### src/rtl/float_pkg.sv
// Shared definitions for the float conversion blocks: FSM state encoding
// and the exponent-bias / integer saturation-limit helpers.
package float_pkg;

  typedef enum logic [1:0] {
    IDLE  = 2'd0,
    SHIFT = 2'd1,
    ROUND = 2'd2,
    DONE  = 2'd3
  } state_e;

  function automatic int exp_bias(input int exponent_width);
    return (1 << (exponent_width - 1)) - 1;
  endfunction

  // Largest positive two's-complement value of a w-bit integer.
  function automatic longint sat_max(input int w);
    return (longint'(1) <<< (w - 1)) - longint'(1);
  endfunction

  // Magnitude of the most negative w-bit integer (also its bit pattern).
  function automatic longint sat_min_mag(input int w);
    return longint'(1) <<< (w - 1);
  endfunction

endpackage

### src/rtl/is_special_float.sv
// Classifies the exponent/mantissa part of a float as NaN, infinity,
// zero or denormal. The sign is irrelevant here and is not an input.
module is_special_float #(
  parameter int EXPONENT_WIDTH = 8,
  parameter int MANTISSA_WIDTH = 23
) (
  input  logic [EXPONENT_WIDTH+MANTISSA_WIDTH-1:0] magnitude,
  output logic                                     is_nan,
  output logic                                     is_inf,
  output logic                                     is_zero,
  output logic                                     is_denormal
);

  logic exp_ones;
  logic exp_zero;
  logic man_zero;

  assign exp_ones = &magnitude[EXPONENT_WIDTH+MANTISSA_WIDTH-1:MANTISSA_WIDTH];
  assign exp_zero = ~|magnitude[EXPONENT_WIDTH+MANTISSA_WIDTH-1:MANTISSA_WIDTH];
  assign man_zero = ~|magnitude[MANTISSA_WIDTH-1:0];

  assign is_nan      = exp_ones & ~man_zero;
  assign is_inf      = exp_ones &  man_zero;
  assign is_zero     = exp_zero &  man_zero;
  assign is_denormal = exp_zero & ~man_zero;

endmodule

### src/rtl/float_to_int_converter.sv
// Multi-cycle float to signed integer converter: a bit-serial barrel shift
// (one position per cycle) followed by a single rounding/saturation cycle.
module float_to_int_converter
  import float_pkg::*;
#(
  parameter int EXPONENT_WIDTH   = 8,
  parameter int MANTISSA_WIDTH   = 23,
  parameter int INT_WIDTH        = 32,
  parameter int ROUND_TO_NEAREST = 1
) (
  input  logic                                   clk,
  input  logic                                   rst,
  input  logic                                   in_valid,
  output logic                                   in_ready,
  input  logic [EXPONENT_WIDTH+MANTISSA_WIDTH:0] a,
  output logic                                   out_valid,
  input  logic                                   out_ready,
  output logic [INT_WIDTH-1:0]                   out,
  output logic                                   overflow_flag,
  output logic                                   invalid_operation_flag,
  output logic                                   inexact_flag
);

  localparam int FW   = EXPONENT_WIDTH + MANTISSA_WIDTH + 1;
  localparam int WW   = INT_WIDTH + 2;
  localparam int CW   = $clog2(INT_WIDTH + MANTISSA_WIDTH + 2);
  localparam int BIAS = exp_bias(EXPONENT_WIDTH);

  localparam logic [INT_WIDTH-1:0] INT_MAX     = INT_WIDTH'(sat_max(INT_WIDTH));
  localparam logic [INT_WIDTH-1:0] INT_MIN     = INT_WIDTH'(sat_min_mag(INT_WIDTH));
  localparam logic [WW-1:0]        MAG_MAX_POS = WW'(sat_max(INT_WIDTH));
  localparam logic [WW-1:0]        MAG_MAX_NEG = WW'(sat_min_mag(INT_WIDTH));

  state_e                     state;
  logic                       sign_r;
  logic                       dir_left;
  logic [CW-1:0]              count;
  logic [WW-1:0]              work;
  logic                       guard;
  logic                       sticky;

  logic                       sign_in;
  logic [EXPONENT_WIDTH-1:0]  exp_in;
  logic [MANTISSA_WIDTH-1:0]  man_in;
  logic                       is_nan;
  logic                       is_inf;
  logic                       is_zero;
  logic                       is_denormal;

  int                         e_in;
  logic                       left_in;
  logic [CW-1:0]              shift_count_in;

  logic                       go_special;
  logic [INT_WIDTH-1:0]       special_out;
  logic                       special_ovf;
  logic                       special_inv;
  logic                       special_inx;

  logic                       round_up;
  logic [WW-1:0]              mag_rounded;
  logic [WW-1:0]              neg_mag;
  logic [INT_WIDTH-1:0]       round_out;
  logic                       round_ovf;

  assign sign_in  = a[FW-1];
  assign exp_in   = a[FW-2:MANTISSA_WIDTH];
  assign man_in   = a[MANTISSA_WIDTH-1:0];
  assign in_ready = (state == IDLE);

  is_special_float #(
    .EXPONENT_WIDTH (EXPONENT_WIDTH),
    .MANTISSA_WIDTH (MANTISSA_WIDTH)
  ) u_special (
    .magnitude   (a[FW-2:0]),
    .is_nan      (is_nan),
    .is_inf      (is_inf),
    .is_zero     (is_zero),
    .is_denormal (is_denormal)
  );

  // Unbiased exponent and the distance between the binary point and the
  // integer LSB; only meaningful when the operand takes the normal path.
  always_comb begin
    e_in           = int'(exp_in) - BIAS;
    left_in        = (e_in > MANTISSA_WIDTH);
    shift_count_in = left_in ? CW'(e_in - MANTISSA_WIDTH) : CW'(MANTISSA_WIDTH - e_in);
  end

  always_comb begin
    go_special  = 1'b0;
    special_out = '0;
    special_ovf = 1'b0;
    special_inv = 1'b0;
    special_inx = 1'b0;
    if (is_nan) begin
      go_special  = 1'b1;
      special_out = INT_MIN;
      special_inv = 1'b1;
    end else if (is_inf) begin
      go_special  = 1'b1;
      special_out = sign_in ? INT_MIN : INT_MAX;
      special_ovf = 1'b1;
    end else if (is_zero || is_denormal) begin
      go_special  = 1'b1;
      special_inx = is_denormal;
    end else if (e_in < -1) begin
      // Magnitude below one half always truncates to zero, even under RNE.
      go_special  = 1'b1;
      special_inx = 1'b1;
    end else if (e_in >= INT_WIDTH - 1) begin
      go_special = 1'b1;
      if (sign_in) begin
        special_out = INT_MIN;
        special_ovf = !((e_in == INT_WIDTH - 1) && (man_in == '0));
      end else begin
        special_out = INT_MAX;
        special_ovf = 1'b1;
      end
    end
  end

  always_comb begin
    round_up    = (ROUND_TO_NEAREST != 0) && guard && (sticky || work[0]);
    mag_rounded = work + WW'(round_up);
    neg_mag     = WW'(0) - mag_rounded;
    round_out   = '0;
    round_ovf   = 1'b0;
    if (sign_r) begin
      if (mag_rounded > MAG_MAX_NEG) begin
        round_out = INT_MIN;
        round_ovf = 1'b1;
      end else begin
        round_out = neg_mag[INT_WIDTH-1:0];
      end
    end else begin
      if (mag_rounded > MAG_MAX_POS) begin
        round_out = INT_MAX;
        round_ovf = 1'b1;
      end else begin
        round_out = mag_rounded[INT_WIDTH-1:0];
      end
    end
  end

  // Right shifts feed the discarded bit into guard and fold the previous
  // guard into sticky, so rounding sees exactly the bits below the LSB.
  always_ff @(posedge clk or posedge rst) begin
    if (rst) begin
      state                  <= IDLE;
      sign_r                 <= 1'b0;
      dir_left               <= 1'b0;
      count                  <= '0;
      work                   <= '0;
      guard                  <= 1'b0;
      sticky                 <= 1'b0;
      out                    <= '0;
      out_valid              <= 1'b0;
      overflow_flag          <= 1'b0;
      invalid_operation_flag <= 1'b0;
      inexact_flag           <= 1'b0;
    end else begin
      case (state)
        IDLE: begin
          if (in_valid) begin
            sign_r   <= sign_in;
            dir_left <= left_in;
            count    <= shift_count_in;
            work     <= WW'({1'b1, man_in});
            guard    <= 1'b0;
            sticky   <= 1'b0;
            if (go_special) begin
              out                    <= special_out;
              overflow_flag          <= special_ovf;
              invalid_operation_flag <= special_inv;
              inexact_flag           <= special_inx;
              out_valid              <= 1'b1;
              state                  <= DONE;
            end else begin
              overflow_flag          <= 1'b0;
              invalid_operation_flag <= 1'b0;
              inexact_flag           <= 1'b0;
              state                  <= (shift_count_in == '0) ? ROUND : SHIFT;
            end
          end
        end
        SHIFT: begin
          if (dir_left) begin
            work <= work << 1;
          end else begin
            work   <= work >> 1;
            guard  <= work[0];
            sticky <= sticky | guard;
          end
          count <= count - CW'(1);
          if (count == CW'(1)) begin
            state <= ROUND;
          end
        end
        ROUND: begin
          out                    <= round_out;
          overflow_flag          <= round_ovf;
          invalid_operation_flag <= 1'b0;
          inexact_flag           <= guard | sticky;
          out_valid              <= 1'b1;
          state                  <= DONE;
        end
        DONE: begin
          if (out_ready) begin
            out_valid <= 1'b0;
            state     <= IDLE;
          end
        end
        default: state <= IDLE;
      endcase
    end
  end

endmodule

### config.mk
export PLATFORM = ihp-sg13g2
export DESIGN_NAME = float_to_int_converter
export DESIGN_NICKNAME = d
export VERILOG_FILES = /design/src/rtl/float_pkg.sv /design/src/rtl/is_special_float.sv /design/src/rtl/float_to_int_converter.sv
export SDC_FILE = /design/constraint.sdc
export NUM_CORES = 1
export LEC_CHECK = 0
export BUFFER_PORTS_ARGS = -buffer_cell sg13g2_buf_4
export CAP_MARGIN = 10
export CORE_UTILIZATION = 30
export CTS_CLUSTER_SIZE = 4
export DETAILED_ROUTE_END_ITERATION = 10
export PLACE_DENSITY_LB_ADDON = 0.3
export SYNTH_ARGS = -nofsm -noshare
export SYNTH_HDL_FRONTEND = slang
export SYNTH_SLANG_ARGS = --single-unit
### constraint.sdc
create_clock -name clk -period 1.85 [get_ports clk]
set_clock_uncertainty 0.1 [all_clocks]
set_input_delay 0.0925 -clock clk [delete_from_list [all_inputs] [get_ports clk]]
set_output_delay 0.0925 -clock clk [all_outputs]
set_load 0.05 [all_outputs]
### ihp-sg13g2_excerpts/config.mk
# From ihp-sg13g2/config.mk (excerpt)
# The design's config.mk overrides what is set with ?=.
export DONT_USE_CELLS += \
sg13g2_lgcp_1 \
sg13g2_sighold \
sg13g2_slgcp_1 \
sg13g2_dfrbp_2
export IO_PLACER_V ?= Metal2
export IO_PLACER_H ?= Metal3
export CORE_MARGIN ?= 17.5
export PLACE_DENSITY ?= 0.65
export MIN_ROUTING_LAYER    ?= Metal2
export MAX_ROUTING_LAYER    ?= Metal5
### ihp-sg13g2_excerpts/tech.lef
# From ihp-sg13g2/lef/sg13g2_tech.lef (excerpt)
LAYER Metal1
  TYPE ROUTING ;
  DIRECTION HORIZONTAL ;
  PITCH 0.42 ;
  WIDTH 0.16 ;
END Metal1
LAYER Metal2
  TYPE ROUTING ;
  DIRECTION VERTICAL ;
  PITCH 0.48 ;
  WIDTH 0.20 ;
END Metal2
LAYER Metal3
  TYPE ROUTING ;
  DIRECTION HORIZONTAL ;
  PITCH 0.42 ;
  WIDTH 0.20 ;
END Metal3
LAYER Metal4
  TYPE ROUTING ;
  DIRECTION VERTICAL ;
  PITCH 0.48 ;
  WIDTH 0.20 ;
END Metal4
LAYER Metal5
  TYPE ROUTING ;
  DIRECTION HORIZONTAL ;
  PITCH 0.42 ;
  WIDTH 0.20 ;
END Metal5
# From ihp-sg13g2/lef/sg13g2_stdcell.lef (excerpt)
SITE CoreSite
  CLASS CORE ;
  SIZE 0.48 BY 3.78 ;
END CoreSite
### ihp-sg13g2_excerpts/setRC.tcl
# From ihp-sg13g2/setRC.tcl (excerpt)
# Resistance in kohm and capacitance in pF, per um of wire. Final timing uses extracted values instead.
set_layer_rc -layer Metal2 -resistance 2.53519E-03 -capacitance 1.69121E-04
set_layer_rc -layer Metal3 -resistance 1.54329E-03 -capacitance 1.82832E-04
set_layer_rc -layer Metal4 -resistance 6.31424E-04 -capacitance 1.66454E-04
set_layer_rc -layer Metal5 -resistance 6.84051E-04 -capacitance 8.57431E-05
set_wire_rc -signal -resistance 2.07259E-03 -capacitance 1.73072E-04
set_wire_rc -clock -resistance 2.48603E-03 -capacitance 1.44812E-04
### ihp-sg13g2_excerpts/cells.lib
/* Excerpt of the cell library that the flow read, with its values unchanged. It holds, for a
   selection of cell families, the type with the most total area after synthesis of the first run.
   Some cells of the worst setup path after synthesis of the first run are included. Delay tables
   are given for some arcs of that path. Of an arc's conditions, only those that set its delay on
   the path are kept. The other tables are samples, cut to their first index points. Everything else
   is left out. */
/* ihp-sg13g2/lib/sg13g2_stdcell_typ_1p20V_25C.lib */
library (sg13g2_stdcell_typ_1p20V_25C) {
  delay_model : table_lookup;
  capacitive_load_unit (1,pf);
  leakage_power_unit : "1pW";
  time_unit : "1ns";
  voltage_unit : "1V";
  input_threshold_pct_fall : 50;
  input_threshold_pct_rise : 50;
  nom_temperature : 25;
  nom_voltage : 1.2;
  output_threshold_pct_fall : 50;
  output_threshold_pct_rise : 50;
  slew_lower_threshold_pct_fall : 20;
  slew_lower_threshold_pct_rise : 20;
  slew_upper_threshold_pct_fall : 80;
  slew_upper_threshold_pct_rise : 80;
  operating_conditions (sg13g2_stdcell_typ_1p20V_25C) {
    process : 1;
    temperature : 25;
    voltage : 1.2;
  }
  lu_table_template (TIMING_DELAY_7x7ds1) {
    variable_1 : input_net_transition;
    variable_2 : total_output_net_capacitance;
  }
  power_lut_template (passive_POWER_7x1ds1) {
    variable_1 : input_transition_time;
  }
  cell (sg13g2_a21oi_1) {
    area : 9.072;
    cell_leakage_power : 114.477;
    pin (Y) {
      direction : "output";
      function : "!((A1*A2)+B1)";
      max_capacitance : 0.3;
    }
    pin (A1) {
      direction : "input";
      capacitance : 0.00301392;
    }
    pin (A2) {
      direction : "input";
      capacitance : 0.00304949;
    }
    pin (B1) {
      direction : "input";
      capacitance : 0.00287829;
    }
  }
  cell (sg13g2_a221oi_1) {
    area : 14.5152;
    pin (Y) {
      direction : "output";
      function : "!((A1*A2)+(B1*B2)+C1)";
      max_capacitance : 0.3;
      timing () {
        related_pin : "A2";
        timing_sense : negative_unate;
        timing_type : combinational;
        when : "(A1 * B1 * !B2 * !C1)";
        cell_rise (TIMING_DELAY_7x7ds1) {
          index_1 ("0.0186, 0.0966, 0.174, 0.3294, 0.6408, 1.263, 2.5074");
          index_2 ("0.001, 0.0234, 0.039, 0.0648, 0.108, 0.18, 0.3");
          values ( \
            "0.118621, 0.318279, 0.455509, 0.682144, 1.06126, 1.69295, 2.74547", \
            "0.148888, 0.349803, 0.48724, 0.714417, 1.09371, 1.72585, 2.77782", \
            "0.16945, 0.373222, 0.510878, 0.738071, 1.11769, 1.74922, 2.80309", \
            "0.200227, 0.415539, 0.554807, 0.782205, 1.16219, 1.79458, 2.84683", \
            "0.241427, 0.486626, 0.633852, 0.867223, 1.24912, 1.88153, 2.93511", \
            "0.2868, 0.592015, 0.759565, 1.01333, 1.41199, 2.05194, 3.10514", \
            "0.339234, 0.742133, 0.949066, 1.24206, 1.68704, 2.36914, 3.44898" \
          );
        }
      }
    }
    pin (A1) {
      direction : "input";
      capacitance : 0.00296655;
    }
    pin (A2) {
      direction : "input";
      capacitance : 0.00300247;
    }
    pin (B1) {
      direction : "input";
      capacitance : 0.00292453;
    }
    pin (B2) {
      direction : "input";
      capacitance : 0.00302059;
    }
    pin (C1) {
      direction : "input";
      capacitance : 0.0028559;
    }
  }
  cell (sg13g2_dfrbpq_1) {
    area : 48.9888;
    cell_leakage_power : 510.516;
    pin (Q) {
      direction : "output";
      function : "IQ";
      max_capacitance : 0.3;
    }
    pin (CLK) {
      direction : "input";
      capacitance : 0.00276968;
      internal_power () {
        rise_power (passive_POWER_7x1ds1) {
          index_1 ("0.0186, 0.0966, 0.174");
          values ( \
            "0.0110468, 0.0106605, 0.0106869" \
          );
        }
      }
    }
    pin (D) {
      direction : "input";
      capacitance : 0.00141962;
    }
    pin (RESET_B) {
      direction : "input";
      capacitance : 0.00508666;
    }
    ff (IQ,IQN) {
      clear : "RESET_B'";
      clocked_on : "CLK";
      next_state : "D";
    }
  }
  cell (sg13g2_mux2_1) {
    area : 18.144;
    cell_leakage_power : 246.339;
    pin (X) {
      direction : "output";
      function : "(!S*A0)+(S*A1)";
      max_capacitance : 0.3;
    }
    pin (A0) {
      direction : "input";
      capacitance : 0.00278055;
    }
    pin (A1) {
      direction : "input";
      capacitance : 0.00288461;
    }
    pin (S) {
      direction : "input";
      capacitance : 0.00505031;
    }
  }
  cell (sg13g2_nand4_1) {
    area : 10.8864;
    pin (Y) {
      direction : "output";
      function : "!(A*B*C*D)";
      max_capacitance : 0.3;
      timing () {
        related_pin : "A";
        timing_sense : negative_unate;
        timing_type : combinational;
        cell_fall (TIMING_DELAY_7x7ds1) {
          index_1 ("0.0186, 0.0966, 0.174, 0.3294, 0.6408, 1.263, 2.5074");
          index_2 ("0.001, 0.0234, 0.039, 0.0648, 0.108, 0.18, 0.3");
          values ( \
            "0.0571422, 0.23621, 0.358715, 0.560983, 0.899797, 1.46363, 2.40448", \
            "0.0832838, 0.269501, 0.392465, 0.595222, 0.934148, 1.49842, 2.43911", \
            "0.101703, 0.302745, 0.426483, 0.629321, 0.968394, 1.53301, 2.47339", \
            "0.128065, 0.362824, 0.492718, 0.69756, 1.03638, 1.60097, 2.54196", \
            "0.166688, 0.458366, 0.607765, 0.829731, 1.17673, 1.74079, 2.68016", \
            "0.222943, 0.598115, 0.783269, 1.04512, 1.43144, 2.02012, 2.9652", \
            "0.306275, 0.798252, 1.03454, 1.36326, 1.83016, 2.50546, 3.51282" \
          );
        }
      }
    }
    pin (A) {
      direction : "input";
      capacitance : 0.00287103;
    }
    pin (B) {
      direction : "input";
      capacitance : 0.00301034;
    }
    pin (C) {
      direction : "input";
      capacitance : 0.00302907;
    }
    pin (D) {
      direction : "input";
      capacitance : 0.00299934;
    }
  }
  cell (sg13g2_o21ai_1) {
    area : 9.072;
    cell_leakage_power : 126.64;
    pin (Y) {
      direction : "output";
      function : "!((A1+A2)*B1)";
      max_capacitance : 0.3;
    }
    pin (A1) {
      direction : "input";
      capacitance : 0.00337155;
    }
    pin (A2) {
      direction : "input";
      capacitance : 0.0033406;
    }
    pin (B1) {
      direction : "input";
      capacitance : 0.00320963;
    }
  }
}
### Word-level counts from Yosys, hierarchy flattened

Cells that the tools add are included.

* input bits: 36
* register bits after elaboration: 82
* logic and storage cells: 122

* reductions and logical operators: 23
* equality and inequality tests: 10
* order comparisons: 5
* add/subtract/negate cells: 6
* mux-type cells: 61
* bitwise operators: 5

Operators by type and width (number)
* $mux 32: 11
* $mux 34: 2
* $pmux 34 s2: 1
* $pmux 32 s2: 1
* $add 34x1->34: 1
* $gt 34x31->1 const B: 1
* $gt 34x32->1 const B: 1
* $sub 1x32->32 const A: 1
* $mux 1: 31
* $logic_not 23->1: 1
* $reduce_or 23->1: 1
* $mux 6: 2
* $pmux 6 s2: 1
* $mux 2: 5
* $pmux 1 s2: 5
* $eq 9x6->1 const B: 1
* $ge 9x6->1 const B: 1
* $gt 9x6->1 const B: 1
* $lt 9x1->1 const B: 1
* $reduce_and 3->1: 3
* $sub 8x7->9 const B: 1
* $ne 2x2->1 const B: 4
* $pmux 2 s4: 1
* $reduce_and 8->1: 1
* other kinds (20): 31

### Longest topological paths before layout

Gate-level depths: netlist of the first run.

* depth after elaboration: 13
* gate-level depth with buffers: 14
* gate-level depth less buffers: 8

### By module

A second synthesis of the first run with hierarchy kept.

* cell total of the unflattened synthesis: 872
* area, all modules: 11761.7 um2

Modules (own cells, without submodules)
* float_to_int_converter: seq. area each 4017.1 um2, area an instance 11527.6 um2, cells an instance 852, instances 1
* is_special_float: seq. area each 0.0 um2, area an instance 234.1 um2, cells an instance 20, instances 1

### Worst setup path after synthesis of the first run

Ideal clock, no wire load.

* kind: flip-flop to flip-flop
* start point: register work[7]
* end point: register out[22]
* path slack: -124 ps
* arrival: 1735 ps
* period minus slack after synthesis: 1974 ps
* path buffers: 6
* cell stages (with the launch flop): 15
* data required time: 1612 ps
* path through: dfrbpq_1 buf_8 nand4_1 buf_4 or4_1 buf_2 a21o_1 a221oi_1 buf_2 nand4_1 buf_4 o21ai_1 buf_4 o21ai_1 a221oi_1

* cells in the longest elaborated chain, start to end: 5
* elaborated cells on any way between the ends: 8

Ends and longest elaborated chain
* start, declared: RTL line float_to_int_converter.sv:38 `logic [WW-1:0] work;`
* start signal, assigned: RTL line float_to_int_converter.sv:169 `work <= WW'({1'b1, man_in});`
* start signal, assigned: RTL line float_to_int_converter.sv:189 `work <= work << 1;`
* start signal, assigned: RTL line float_to_int_converter.sv:191 `work <= work >> 1;`
* $add 34x1->34 *: RTL line float_to_int_converter.sv:125 `mag_rounded = work + WW'(round_up);`
* $sub 1x32->32 (tied with other cells): RTL line float_to_int_converter.sv:126 `neg_mag = WW'(0) - mag_rounded;`
* $mux 32 (on tied branches): RTL line float_to_int_converter.sv:130, float_to_int_converter.sv:137
* $mux 32 *: RTL line float_to_int_converter.sv:129 `if (sign_r) begin`
* $pmux 32 s2 *: RTL line float_to_int_converter.sv:163 `case (state)`
* end signal, assigned: RTL line float_to_int_converter.sv:173 `out <= special_out;`
* end signal, assigned: RTL line float_to_int_converter.sv:201 `out <= round_out;`
* end, declared: RTL line float_to_int_converter.sv:18 `output logic [INT_WIDTH-1:0] out,`

Mark *: on every way between the ends. The rest lies on a longest branch, timed or not.
A chain may end at the register's enable or synchronous reset.

### Final worst setup path of the first run

* start point: register work[4]
* end point: register out[24]

Same word-level chain as after synthesis.

### The excerpt's cells in the synthesized netlist of the first run

Instances and area
* dfrbpq_1: number 82, area 4017.1 um2
* a21oi_1: number 76, area 689.5 um2
* mux2_1: number 36, area 653.2 um2
* a221oi_1: number 43, area 624.2 um2
* o21ai_1: number 66, area 598.8 um2
* nand4_1: number 28, area 304.8 um2
* types not in the excerpt (25): number 575, area 5351.1 um2
* all cells: number 906, area 12238.6 um2

### Slew, load and delay along the worst setup path after synthesis of the first run

Ideal clock, no wire load.

* kind: flip-flop to flip-flop
* launch clock arrival: 0.0000 ns

Arcs
* dfrbpq_1: timing arc CLK -> Q, edge in and out rise -> rise, input transition 0.0000 ns, fanout 1, output load 0.0087 pF, arc delay 0.1698 ns, arrival at the output 0.1698 ns
* buf_8: timing arc A -> X, edge in and out rise -> rise, input transition 0.0467 ns, fanout 10, output load 0.0333 pF, arc delay 0.0822 ns, arrival at the output 0.2520 ns
* nand4_1: timing arc D -> Y, edge in and out rise -> fall, input transition 0.0312 ns, fanout 1, output load 0.0036 pF, arc delay 0.1074 ns, arrival at the output 0.3594 ns
* buf_4: timing arc A -> X, edge in and out fall -> fall, input transition 0.0796 ns, fanout 5, output load 0.0196 pF, arc delay 0.1048 ns, arrival at the output 0.4642 ns
* or4_1: timing arc B -> X, edge in and out fall -> fall, input transition 0.0318 ns, fanout 1, output load 0.0026 pF, arc delay 0.1919 ns, arrival at the output 0.6561 ns
* buf_2: timing arc A -> X, edge in and out fall -> fall, input transition 0.0410 ns, fanout 4, output load 0.0120 pF, arc delay 0.0864 ns, arrival at the output 0.7425 ns
* a21o_1: timing arc B1 -> X, edge in and out fall -> fall, input transition 0.0324 ns, fanout 1, output load 0.0030 pF, arc delay 0.1015 ns, arrival at the output 0.8440 ns
* a221oi_1: timing arc A2 -> Y, edge in and out fall -> rise, input transition 0.0278 ns, fanout 1, output load 0.0027 pF, arc delay 0.1370 ns, arrival at the output 0.9810 ns
* buf_2: timing arc A -> X, edge in and out rise -> rise, input transition 0.1039 ns, fanout 8, output load 0.0218 pF, arc delay 0.1282 ns, arrival at the output 1.1092 ns
* nand4_1: timing arc A -> Y, edge in and out rise -> fall, input transition 0.0579 ns, fanout 1, output load 0.0036 pF, arc delay 0.0911 ns, arrival at the output 1.2002 ns
* buf_4: timing arc A -> X, edge in and out fall -> fall, input transition 0.0931 ns, fanout 6, output load 0.0189 pF, arc delay 0.1107 ns, arrival at the output 1.3110 ns
* o21ai_1: timing arc A1 -> Y, edge in and out fall -> rise, input transition 0.0317 ns, fanout 2, output load 0.0068 pF, arc delay 0.1128 ns, arrival at the output 1.4238 ns
* buf_4: timing arc A -> X, edge in and out rise -> rise, input transition 0.1090 ns, fanout 10, output load 0.0310 pF, arc delay 0.1423 ns, arrival at the output 1.5661 ns
* o21ai_1: timing arc B1 -> Y, edge in and out rise -> fall, input transition 0.0507 ns, fanout 1, output load 0.0030 pF, arc delay 0.0480 ns, arrival at the output 1.6141 ns
* a221oi_1: timing arc B2 -> Y, edge in and out fall -> rise, input transition 0.0460 ns, fanout 1, output load 0.0014 pF, arc delay 0.1212 ns, arrival at the output 1.7353 ns

* arrival: 1.7353 ns
* data required time: 1.6118 ns
* path slack: -0.1235 ns

==> reports/metrics.yaml, run 1 <==
critical_path:
  worstSetupEndpointType: "flop"
  crit_slowest_cell: "or4_1"
  cp.arrival_ps: 2060
  crit_path_frequent_cell: "buf_2"
  cp-start-kind: "flop"
  worst_path_largest_cell_delay_ps: 240
  required_ps: 1920
  cp_cell_sequence: "nand3_1 -> buf_2 -> buf_2 -> or4_1 -> buf_2 -> o21ai_1 -> a22oi_1 -> nand4_1 -> buf_2 -> o21ai_1 -> buf_2 -> buf_1 -> nor2_2 -> a221oi_1"
  cp_max_fo: 7
  crit_type: "flop to flop"
routing:
  detail-route-antenna-nets: 0
  post-route-drc-count: 0
  drtIter0Drc: 483
  drt-pass1-iter-count: 5
  vias: 7345
  vias_per_cell: 6.251
  postRouteWirelength_um: 31910
  wl_per_cell_um: 27.16
placed_design:
  place.gp.congestion: 0.5002
  pre_cts_ws_ps: -141.1
  placedCellCount: 1105
  hpwl_um: 25830
  place_area_um2: 14080
  io_buffer_count: 72
synthesis:
  ys_ff_latch: 82
  yosysSeqAreaShare_pct: 32.82
  synth_nets: 942
  syn-mean-instance-area_um2: 13.51
  syn_inst: 906
  yosys_warnings: 1
  ys_types: 31
  syn_area_um2: 12240
clock_network:
  clkLatencyLatePin_ps: 310
  clock_sinks: 82
  numCtsBuffers: 17
  clk_pin_slew_ps: 30
  clk_path_buf_depth: 2
  htree_levels: 4
  cts_tree: "built"
  cts-root-buf: "buf_8"
power_and_ir_drop:
  vdd_drop_max_v: 0.01724
  power.total_mw: 11.19
  power_density_nw_per_um2: 719.5
  p_leak_nw: 1630
floorplan:
  core_area_um2: 40390
  ios: 73
  rows: 53
  dieHeight_um: 237.0
  taps: 0
  die_w_um: 237.0
  dieArea_um2: 56160
  start_util_pct: 30.31
final_layout:
  num_antenna_cells: 0
  design_area_um2: 15560
  layout_common_cells: "buf_1 (205), inv_1 (92), buf_4 (81)"
  layout.cells.non_filler: 1175
  drive_gt1_share_pct: 13.96
  fin_util_pct: 38.52
  final_nets: 1199
  area_growth_pct: 27.11
  layout_commonest_cell: "buf_1"
timing:
  holdWs_ps: -3.312
  hold_viol_final: 1
  slew_violations: 0
  layout_setup_ws_ps: -141.5
  rsz0062_at_grt: "true"
  fmax_mhz: 502.1
  min_period_over_period_pct: 107.6
  tightestPinTransition_ps: 376.5
  relSlewSlack_pct: 84.98
  setup_viol: 29
  setup_tns_ps: -2170
  fanout_violations: 1
  min_period_ps: 1992
status:
  violations: "negative hold slack, max-fanout violations, negative setup slack"
  outcome: "finished with violations"
global_routing:
  grtUsageTotal_pct: 7.621
  grt_pass1_vias: 7650
  antenna_found_initial: 0
  grt_max_degree: 17
  grt_pass1_wl_um: 49400
  overflow: 0
min_path:
  min_path_type: "input pin to flop"
flow_run:
  cap_violations: 0
## power by group
part / internal [mW] / switching (mW)
Clock: 1.32 / 0.640
Combinational: 2.15 / 3.24
Sequential: 3.49 / 0.354
## flip-flops by register name, summed over array words and instances, names as in the netlist
name	flops
inexact_flag	1
state	2
work	34
count	6
dir_left	1
overflow_flag	1
invalid_operation_flag	1
guard	1
sign_r	1
sticky	1
out	32
out_valid	1
## area by class of cell
cell class	instances	area, um2
Clock buffer	17	749.3
Clock inverter	14	76.20
Fill cell	2646	24830
Inverter	78	424.6
Multi-Input combinational cell	636	6838
Sequential cell	82	4026
Timing Repair Buffer	348	3444
## cells by family (layout without fill, tap and decap cells)
logic type | Yosys count | after routing | synth area share [%]
muxes | 36 | 36 | 5.337
xor gates and xnor gates | 30 | 30 | 3.558
buffers and inverters | 188 | 457 | 12.07
AOI/OAI and AO/OA | 235 | 235 | 20.28
DFF | 82 | 82 | 32.82
and+or+nand+nor | 335 | 335 | 25.93
## cells in the mapped netlist, drive strengths merged
| cell | n | area (um2) |
|---|---|---|
| a21o | 13 | 165.1 |
| a21oi | 77 | 704.0 |
| a221oi | 43 | 624.2 |
| a22oi | 36 | 390.5 |
| and2 | 10 | 90.72 |
| and3 | 12 | 152.4 |
| and4 | 14 | 203.2 |
| buf | 110 | 1052 |
| dfrbpq | 82 | 4017 |
| inv | 78 | 424.6 |
| mux2 | 36 | 653.2 |
| nand2 | 59 | 428.2 |
| nand2b | 39 | 353.8 |
| nand3 | 39 | 353.8 |
| nand3b | 9 | 114.3 |
| nand4 | 28 | 304.8 |
| nor2 | 36 | 261.3 |
| nor2b | 5 | 45.36 |
| nor3 | 27 | 244.9 |
| nor4 | 24 | 293.9 |
| o21ai | 66 | 598.8 |
| or2 | 27 | 244.9 |
| or3 | 3 | 38.10 |
| or4 | 3 | 43.55 |
| xnor2 | 21 | 304.8 |
| xor2 | 9 | 130.6 |
## layer usage
| metal | wire [um] | vias up | GRT usage, % | part of all wire [%] |
|---|---|---|---|---|
| Metal5 | 13 | - | 0 | 0.041 |
| Metal3 | 15910 | 139 | 13.56 | 50 |
| Metal1 | - | 3788 | - | - |
| Metal4 | 713 | 2 | 0 | 2.2 |
| Metal2 | 15270 | 3416 | 17.22 | 48 |
## critical path, delay by kind of cell, from the launching register on
family | cells | cell delay (ps)
AOI/OAI and AO/OA | 4 | 350
buffers and inverters | 6 | 620
and+or+nand+nor | 4 | 600
DFF | 1 | 190
## worst paths after layout
kind | slack, ps | endpoint | depth (start not counted) | startpoint
worst max register to register | -140 | out[24]$_DFFE_PP0P_ | 14 | work[4]$_DFFE_PP0P_
worst min-delay path | -3 | work[12]$_DFFE_PP0P_ | 4 | a[12]
min in group asynchronous | 20 | work[28]$_DFFE_PP0P_ | 2 | rst
max in group asynchronous | 1070 | work[32]$_DFFE_PP0P_ | 5 | rst
worst min register to register | 200 | out[4]$_DFFE_PP0P_ | 2 | out[4]$_DFFE_PP0P_
worst max-delay path | -140 | out[24]$_DFFE_PP0P_ | 14 | work[4]$_DFFE_PP0P_
## what timing repair did
action                     in CTS  in global routing
hold endpoints to repair       22                  1
resized for setup              22                 23
hold buffers                   21                  1
setup endpoints to repair      32                 33
pin swaps                      11                 22
setup buffers                   7                 12
(Power assumes the default switching activity.)
==> run 2, diff against run 1 <==
Settings changed: RECOVER_POWER set to 25.
==> reports/metrics.yaml, run 2 (synthesized netlist as in run 1, its figures left out) <==
timing:
  relSlewSlack_pct: 84.73  # -0.25 points
  rsz0062_at_grt: "true"
  fmax_mhz: 505.0  # +0.58%
  slew_violations: 0  # unchanged
  setup_viol: 29  # unchanged
  holdWs_ps: -3.523  # -0.2111 ps
  min_period_ps: 1980  # -11.49 ps
  hold_viol_final: 1  # unchanged
  layout_setup_ws_ps: -130.0  # +11.49 ps
  fanout_violations: 1  # unchanged
  tightestPinTransition_ps: 382.8  # +6.272 ps
  min_period_over_period_pct: 107.0  # -0.62 points
global_routing:
  grt_pass1_wl_um: 49400  # unchanged
  grt_pass1_vias: 7650  # unchanged
  antenna_found_initial: 0  # unchanged
  grtUsageTotal_pct: 7.621  # unchanged
  overflow: 0  # unchanged
  grt_max_degree: 17  # unchanged
clock_network:
  clk_path_buf_depth: 2  # unchanged
  clk_pin_slew_ps: 30  # about the same
  cts-root-buf: "buf_8"
  clock_sinks: 82  # unchanged
  htree_levels: 4  # unchanged
  clkLatencyLatePin_ps: 310  # about the same
  numCtsBuffers: 17  # unchanged
  cts_tree: "built"
critical_path:
  crit_type: "flop to flop"
  required_ps: 1900  # -20 ps
  regToRegSetupSlack_ps: -130  # about the same
  rr_endpoint: "out[24]$_DFFE_PP0P_"
  cp.arrival_ps: 2030  # -30 ps
  reg2reg_depth: 11  # -3
  worstSetupEndpointType: "flop"
  cp_max_fo: 5  # -2
  cp-start-kind: "flop"
  rr_startpoint: "work[8]$_DFFE_PP0P_"
floorplan:
  rows: 53  # unchanged
  ios: 73  # unchanged
  dieArea_um2: 56160  # unchanged
  dieHeight_um: 237.0  # unchanged
  start_util_pct: 30.31  # unchanged
  taps: 0  # unchanged
  core_area_um2: 40390  # unchanged
  die_w_um: 237.0  # unchanged
min_path:
  worstHoldPathCells: 4  # unchanged
  min_to: "work[12]$_DFFE_PP0P_"
  hp-start: "a[12]"
  min_path_type: "input pin to flop"
final_layout:
  layout_common_cells: "buf_1 (207), inv_1 (92), buf_4 (78)"
  fillerInstances: 2648  # +0.076%
  largestRegisters: "work x34, out x32, count x6"
  area_growth_pct: 26.99  # about the same
  largest_reg_flops: 34  # unchanged
  layout_commonest_cell: "buf_1"
  num_antenna_cells: 0  # unchanged
  fin_util_pct: 38.49  # about the same
  final_nets: 1199  # unchanged
  drive_gt1_share_pct: 13.70  # -0.26 points
  max_flop_register: "work"
placed_design:
  io_buffer_count: 72  # unchanged
  hpwl_um: 25830  # unchanged
  place.gp.congestion: 0.5002  # unchanged
power_and_ir_drop:
  intPower_mw: 6.952  # about the same
  p_leak_nw: 1630  # about the same
  clkPwrFrac_pct: 17.5  # about the same
  power_density_nw_per_um2: 720.2  # about the same
  p_sw_mw: 4.241  # about the same
  switching_share_pct: 37.88  # about the same
  vdd_drop_max_v: 0.01724  # about the same
  combinationalPowerShare_pct: 48.2  # about the same
  seq_power_share_pct: 34.3  # about the same
routing:
  drtIter0Drc: 475  # -1.7%
  vias_per_cell: 6.238  # -0.20%
  post-route-drc-count: 0  # unchanged
  detail-route-antenna-nets: 0  # unchanged
  postRouteWirelength_um: 31860  # -0.15%
  wl_per_cell_um: 27.12  # -0.15%
  vias: 7330  # -0.20%
  drt-pass1-iter-count: 5  # unchanged
status:
  violations: "negative hold slack, max-fanout violations, negative setup slack"
  outcome: "finished with violations"
flow_run:
  cap_violations: 0  # unchanged
## run 2: changes by cell type in the layout (fill, tap and decap cells not counted), sizes merged
cell,delta
buf,-1
dlygate4sd2,+1
## run 2: area by class of cell
cell class / instances / area [um2] / share of cell area, %
multi-input combinational: 636 / 6838 / 43.99
timing repair buffer: 348 / 3429 / 22.06
clock inverter: 14 / 76.20 / 0.4903
clock buffer: 17 / 749.3 / 4.821
inverter: 78 / 424.6 / 2.731
sequential: 82 / 4026 / 25.90
## run 2: worst max path at each step
stage	startpoint	endpoint	slack (ps)	depth (start not counted)
2_1_floorplan	work[1]$_DFFE_PP0P_	out[22]$_DFFE_PP0P_	-70	14
3_3_place_gp	work[10]$_DFFE_PP0P_	out[28]$_DFFE_PP0P_	-110	10
3_5_place_dp	work[8]$_DFFE_PP0P_	out[11]$_DFFE_PP0P_	-140	13
4_1_cts	work[7]$_DFFE_PP0P_	out[24]$_DFFE_PP0P_	-60	10
5_1_grt	work[10]$_DFFE_PP0P_	out[15]$_DFFE_PP0P_	-250	12
6_report	work[8]$_DFFE_PP0P_	out[24]$_DFFE_PP0P_	-130	11
## run 2: stage by stage
step	power (mW)	setup WS, ps	cells	setup TNS (ps)	area (um2)
floorplan	7.362	-65.59	906	-351.0	12260
global placement	9.075	-108.7	1105	-1793	14080
detailed placement	9.088	-141.1	1105	-3197	14080
CTS	11.16	-57.34	1163	-273.1	15370
global route	11.88	-252.8	1175	-5855	15540
finish	11.19	-130.0	1175	-2074	15540
## run 2: timing repair
item,in CTS,in global routing
cloned,0,0
setup buffers,7,12
endpoints found under the setup margin,32,33
hold buffers,21,1
resized for setup,22,23
pin swaps,11,22
hold endpoints to repair,22,1
## run 2: power by group through the flow
stage | logic, mW | registers, mW | clock network (mW)
floorplan | 3.06 | 4.31 | 0
global placement | 5.23 | 3.84 | 0
detailed placement | 5.24 | 3.85 | 0
CTS | 5.32 | 3.84 | 1.99
global route | 5.90 | 3.91 | 2.07
finish | 5.40 | 3.84 | 1.96
## run 2: worst max-delay path, cell delays in order (launching register included)
cell	delay, ps
dfrbpq_1	180
nand4_1	180
buf_2	150
nor4_2	190
a21oi_2	110
nor4_2	170
buf_2	140
nand4_1	150
buf_1	110
and2_1	80
mux2_1	120
a221oi_1	160
## run 2: layer usage
layer,GRT usage (%),wire [um],vias up
Metal5,0,30,-
Metal4,0,582,4
Metal3,13.56,15930,127
Metal2,17.22,15320,3410
Metal1,-,-,3789
==> run 3, diff against run 2 <==
Settings changed: CTS_BUF_LIST set to sg13g2_buf_2 sg13g2_buf_4 sg13g2_buf_8.
==> reports/metrics.yaml, run 3 (synthesized netlist as in run 1, its figures left out) <==
status:
  outcome: "finished with violations"
  violations: "max-fanout violations, negative setup slack"
floorplan:
  ios: 73  # unchanged
  dieHeight_um: 237.0  # unchanged
  dieArea_um2: 56160  # unchanged
  taps: 0  # unchanged
  start_util_pct: 30.31  # unchanged
  core_area_um2: 40390  # unchanged
  rows: 53  # unchanged
  die_w_um: 237.0  # unchanged
critical_path:
  crit_slowest_cell: "dfrbpq_1"
  worst_path_largest_cell_delay_ps: 190  # about the same
  reg2reg_depth: 14  # +3
  cp.arrival_ps: 2030  # about the same
  cp-start-kind: "flop"
  crit_path_frequent_cell: "buf_2"
  cp_max_fo: 8  # +3
  worstSetupEndpointType: "flop"
  required_ps: 1860  # -40 ps
  crit_type: "flop to flop"
  cp_cell_sequence: "nand3_1 -> buf_2 -> buf_4 -> nor4_2 -> a21oi_1 -> nor4_2 -> nand4_1 -> buf_2 -> o21ai_1 -> buf_2 -> buf_8 -> buf_1 -> nand2_2 -> a22oi_1"
global_routing:
  antenna_found_initial: 0  # unchanged
  grtUsageTotal_pct: 7.542  # -0.079 points
  grt_pass1_wl_um: 49030  # -0.74%
  grt_max_degree: 17  # unchanged
  grt_pass1_vias: 7606  # -0.58%
  overflow: 0  # unchanged
routing:
  post-route-drc-count: 0  # unchanged
  drt-pass1-iter-count: 5  # unchanged
  drtIter0Drc: 427  # -10%
  postRouteWirelength_um: 31890  # about the same
  detail-route-antenna-nets: 0  # unchanged
  wl_per_cell_um: 27.42  # +1.1%
  vias: 7355  # +0.34%
  vias_per_cell: 6.324  # +1.4%
timing:
  tightestPinTransition_ps: 385.0  # +2.234 ps
  min_period_ps: 2022  # +42.16 ps
  setup_viol: 32  # +10%
  relSlewSlack_pct: 84.65  # -0.089 points
  min_period_over_period_pct: 109.3  # +2.3 points
  rsz0062_at_grt: "true"
  hold_viol_final: 0  # -1
  fanout_violations: 1  # unchanged
  layout_setup_ws_ps: -172.2  # -42.16 ps
  fmax_mhz: 494.5  # -2.1%
  slew_violations: 0  # unchanged
final_layout:
  drive_gt1_share_pct: 12.98  # -0.72 points
  final_nets: 1187  # -1.0%
  layout_commonest_cell: "buf_1"
  area_growth_pct: 22.10
  fillerInstances: 2689  # +1.5%
  fin_util_pct: 37.00  # -1.5 points
  largestRegisters: "work x34, out x32, count x6"
  max_flop_register: "work"
  largest_reg_flops: 34  # unchanged
  num_antenna_cells: 0  # unchanged
  layout_common_cells: "buf_1 (218), inv_1 (92), dfrbpq_1 (80)"
power_and_ir_drop:
  switching_share_pct: 39.52  # +1.6 points
  clkPwrFrac_pct: 11.8  # -5.7 points
  seq_power_share_pct: 36.7  # +2.4 points
  vdd_drop_max_v: 0.02522  # +46%
  combinationalPowerShare_pct: 51.5  # +3.3 points
  p_leak_nw: 1651  # +1.3%
  intPower_mw: 6.318  # -9.1%
  power_density_nw_per_um2: 699.2  # -2.9%
  p_sw_mw: 4.129  # -2.6%
placed_design:
  place.gp.congestion: 0.5002  # unchanged
  hpwl_um: 25830  # unchanged
  io_buffer_count: 72  # unchanged
  pre_cts_ws_ps: -141.1  # unchanged
clock_network:
  cts_tree: "built"
  clkLatencyLatePin_ps: 240  # -70 ps
  cts-root-buf: "buf_8"
  htree_levels: 4  # unchanged
  clk_pin_slew_ps: 40  # about the same
  clock_sinks: 82  # unchanged
  clk_path_buf_depth: 2  # unchanged
  numCtsBuffers: 17  # unchanged
min_path:
  min_path_type: "input pin to flop"
  worstHoldPathCells: 4  # unchanged
flow_run:
  cap_violations: 0  # unchanged
==> run 3: through the flow <==
step	std cells	TNS, ps	hold slack, ps	cell area, um2	total power, mW
6_report	1163	-3495	36.48	14950	10.45
4_1_cts	1155	-1119	7.065	14840	10.41
2_1_floorplan	906	-351.0	120.8	12260	7.362
3_5_place_dp	1105	-3197	190.1	14080	9.088
5_1_grt	1163	-6712	23.42	14950	11.12
3_3_place_gp	1105	-1793	186.9	14080	9.075
==> run 3: final timing paths <==
path,start,endpoint,slack (ps)
hold reg to reg,out[4]$_DFFE_PP0P_,out[4]$_DFFE_PP0P_,200
hold / removal,a[15],work[15]$_DFFE_PP0P_,40
setup reg to reg,work[4]$_DFFE_PP0P_,out[7]$_DFFE_PP0P_,-170
min in group asynchronous,rst,work[27]$_DFFE_PP0P_,220
max in group asynchronous,rst,out[0]$_DFFE_PP0P_,760
setup / recovery,work[4]$_DFFE_PP0P_,out[7]$_DFFE_PP0P_,-170
==> run 3: power groups by stage <==
stage | Sequential [mW] | Clock (mW) | Combinational [mW]
floorplan | 4.31 | 0 | 3.06
global placement | 3.84 | 0 | 5.23
finish | 3.84 | 1.23 | 5.38
global route | 3.90 | 1.32 | 5.90
detailed placement | 3.85 | 0 | 5.24
CTS | 3.84 | 1.25 | 5.33
==> run 3: final cells by class <==
| class | instances | area (um2) | share of cell area [%] |
|---|---|---|---|
| inverter | 78 | 424.6 | 2.841 |
| timing repair buffer | 336 | 3192 | 21.35 |
| clock inverter | 14 | 76.20 | 0.5099 |
| sequential | 82 | 4021 | 26.90 |
| clock buffer | 17 | 401.0 | 2.683 |
| multi-input combinational | 636 | 6831 | 45.71 |
==> run 3: critical path, delay by kind of cell, from the launching register on <==
kind / cells / cell delay, ps
buffers and inverters: 6 / 690
AO/OA/AOI/OAI: 3 / 290
flip-flops: 1 / 190
AND/OR/NAND/NOR: 5 / 640
==> run 3: repair_timing <==
item / in CTS / in global routing
setup buffers: 16 / 8
hold buffers: 4 / 1
resized for setup: 25 / 11
hold endpoints to repair: 4 / 1
setup endpoints to repair: 32 / 33
pin swaps: 20 / 19
==> run 3: per-layer routing <==
layer   wire length (um)  global-route usage (%)
Metal5                23                       0
Metal4               770                 0.03098
Metal3             16030                   13.59
Metal2             15060                   16.79
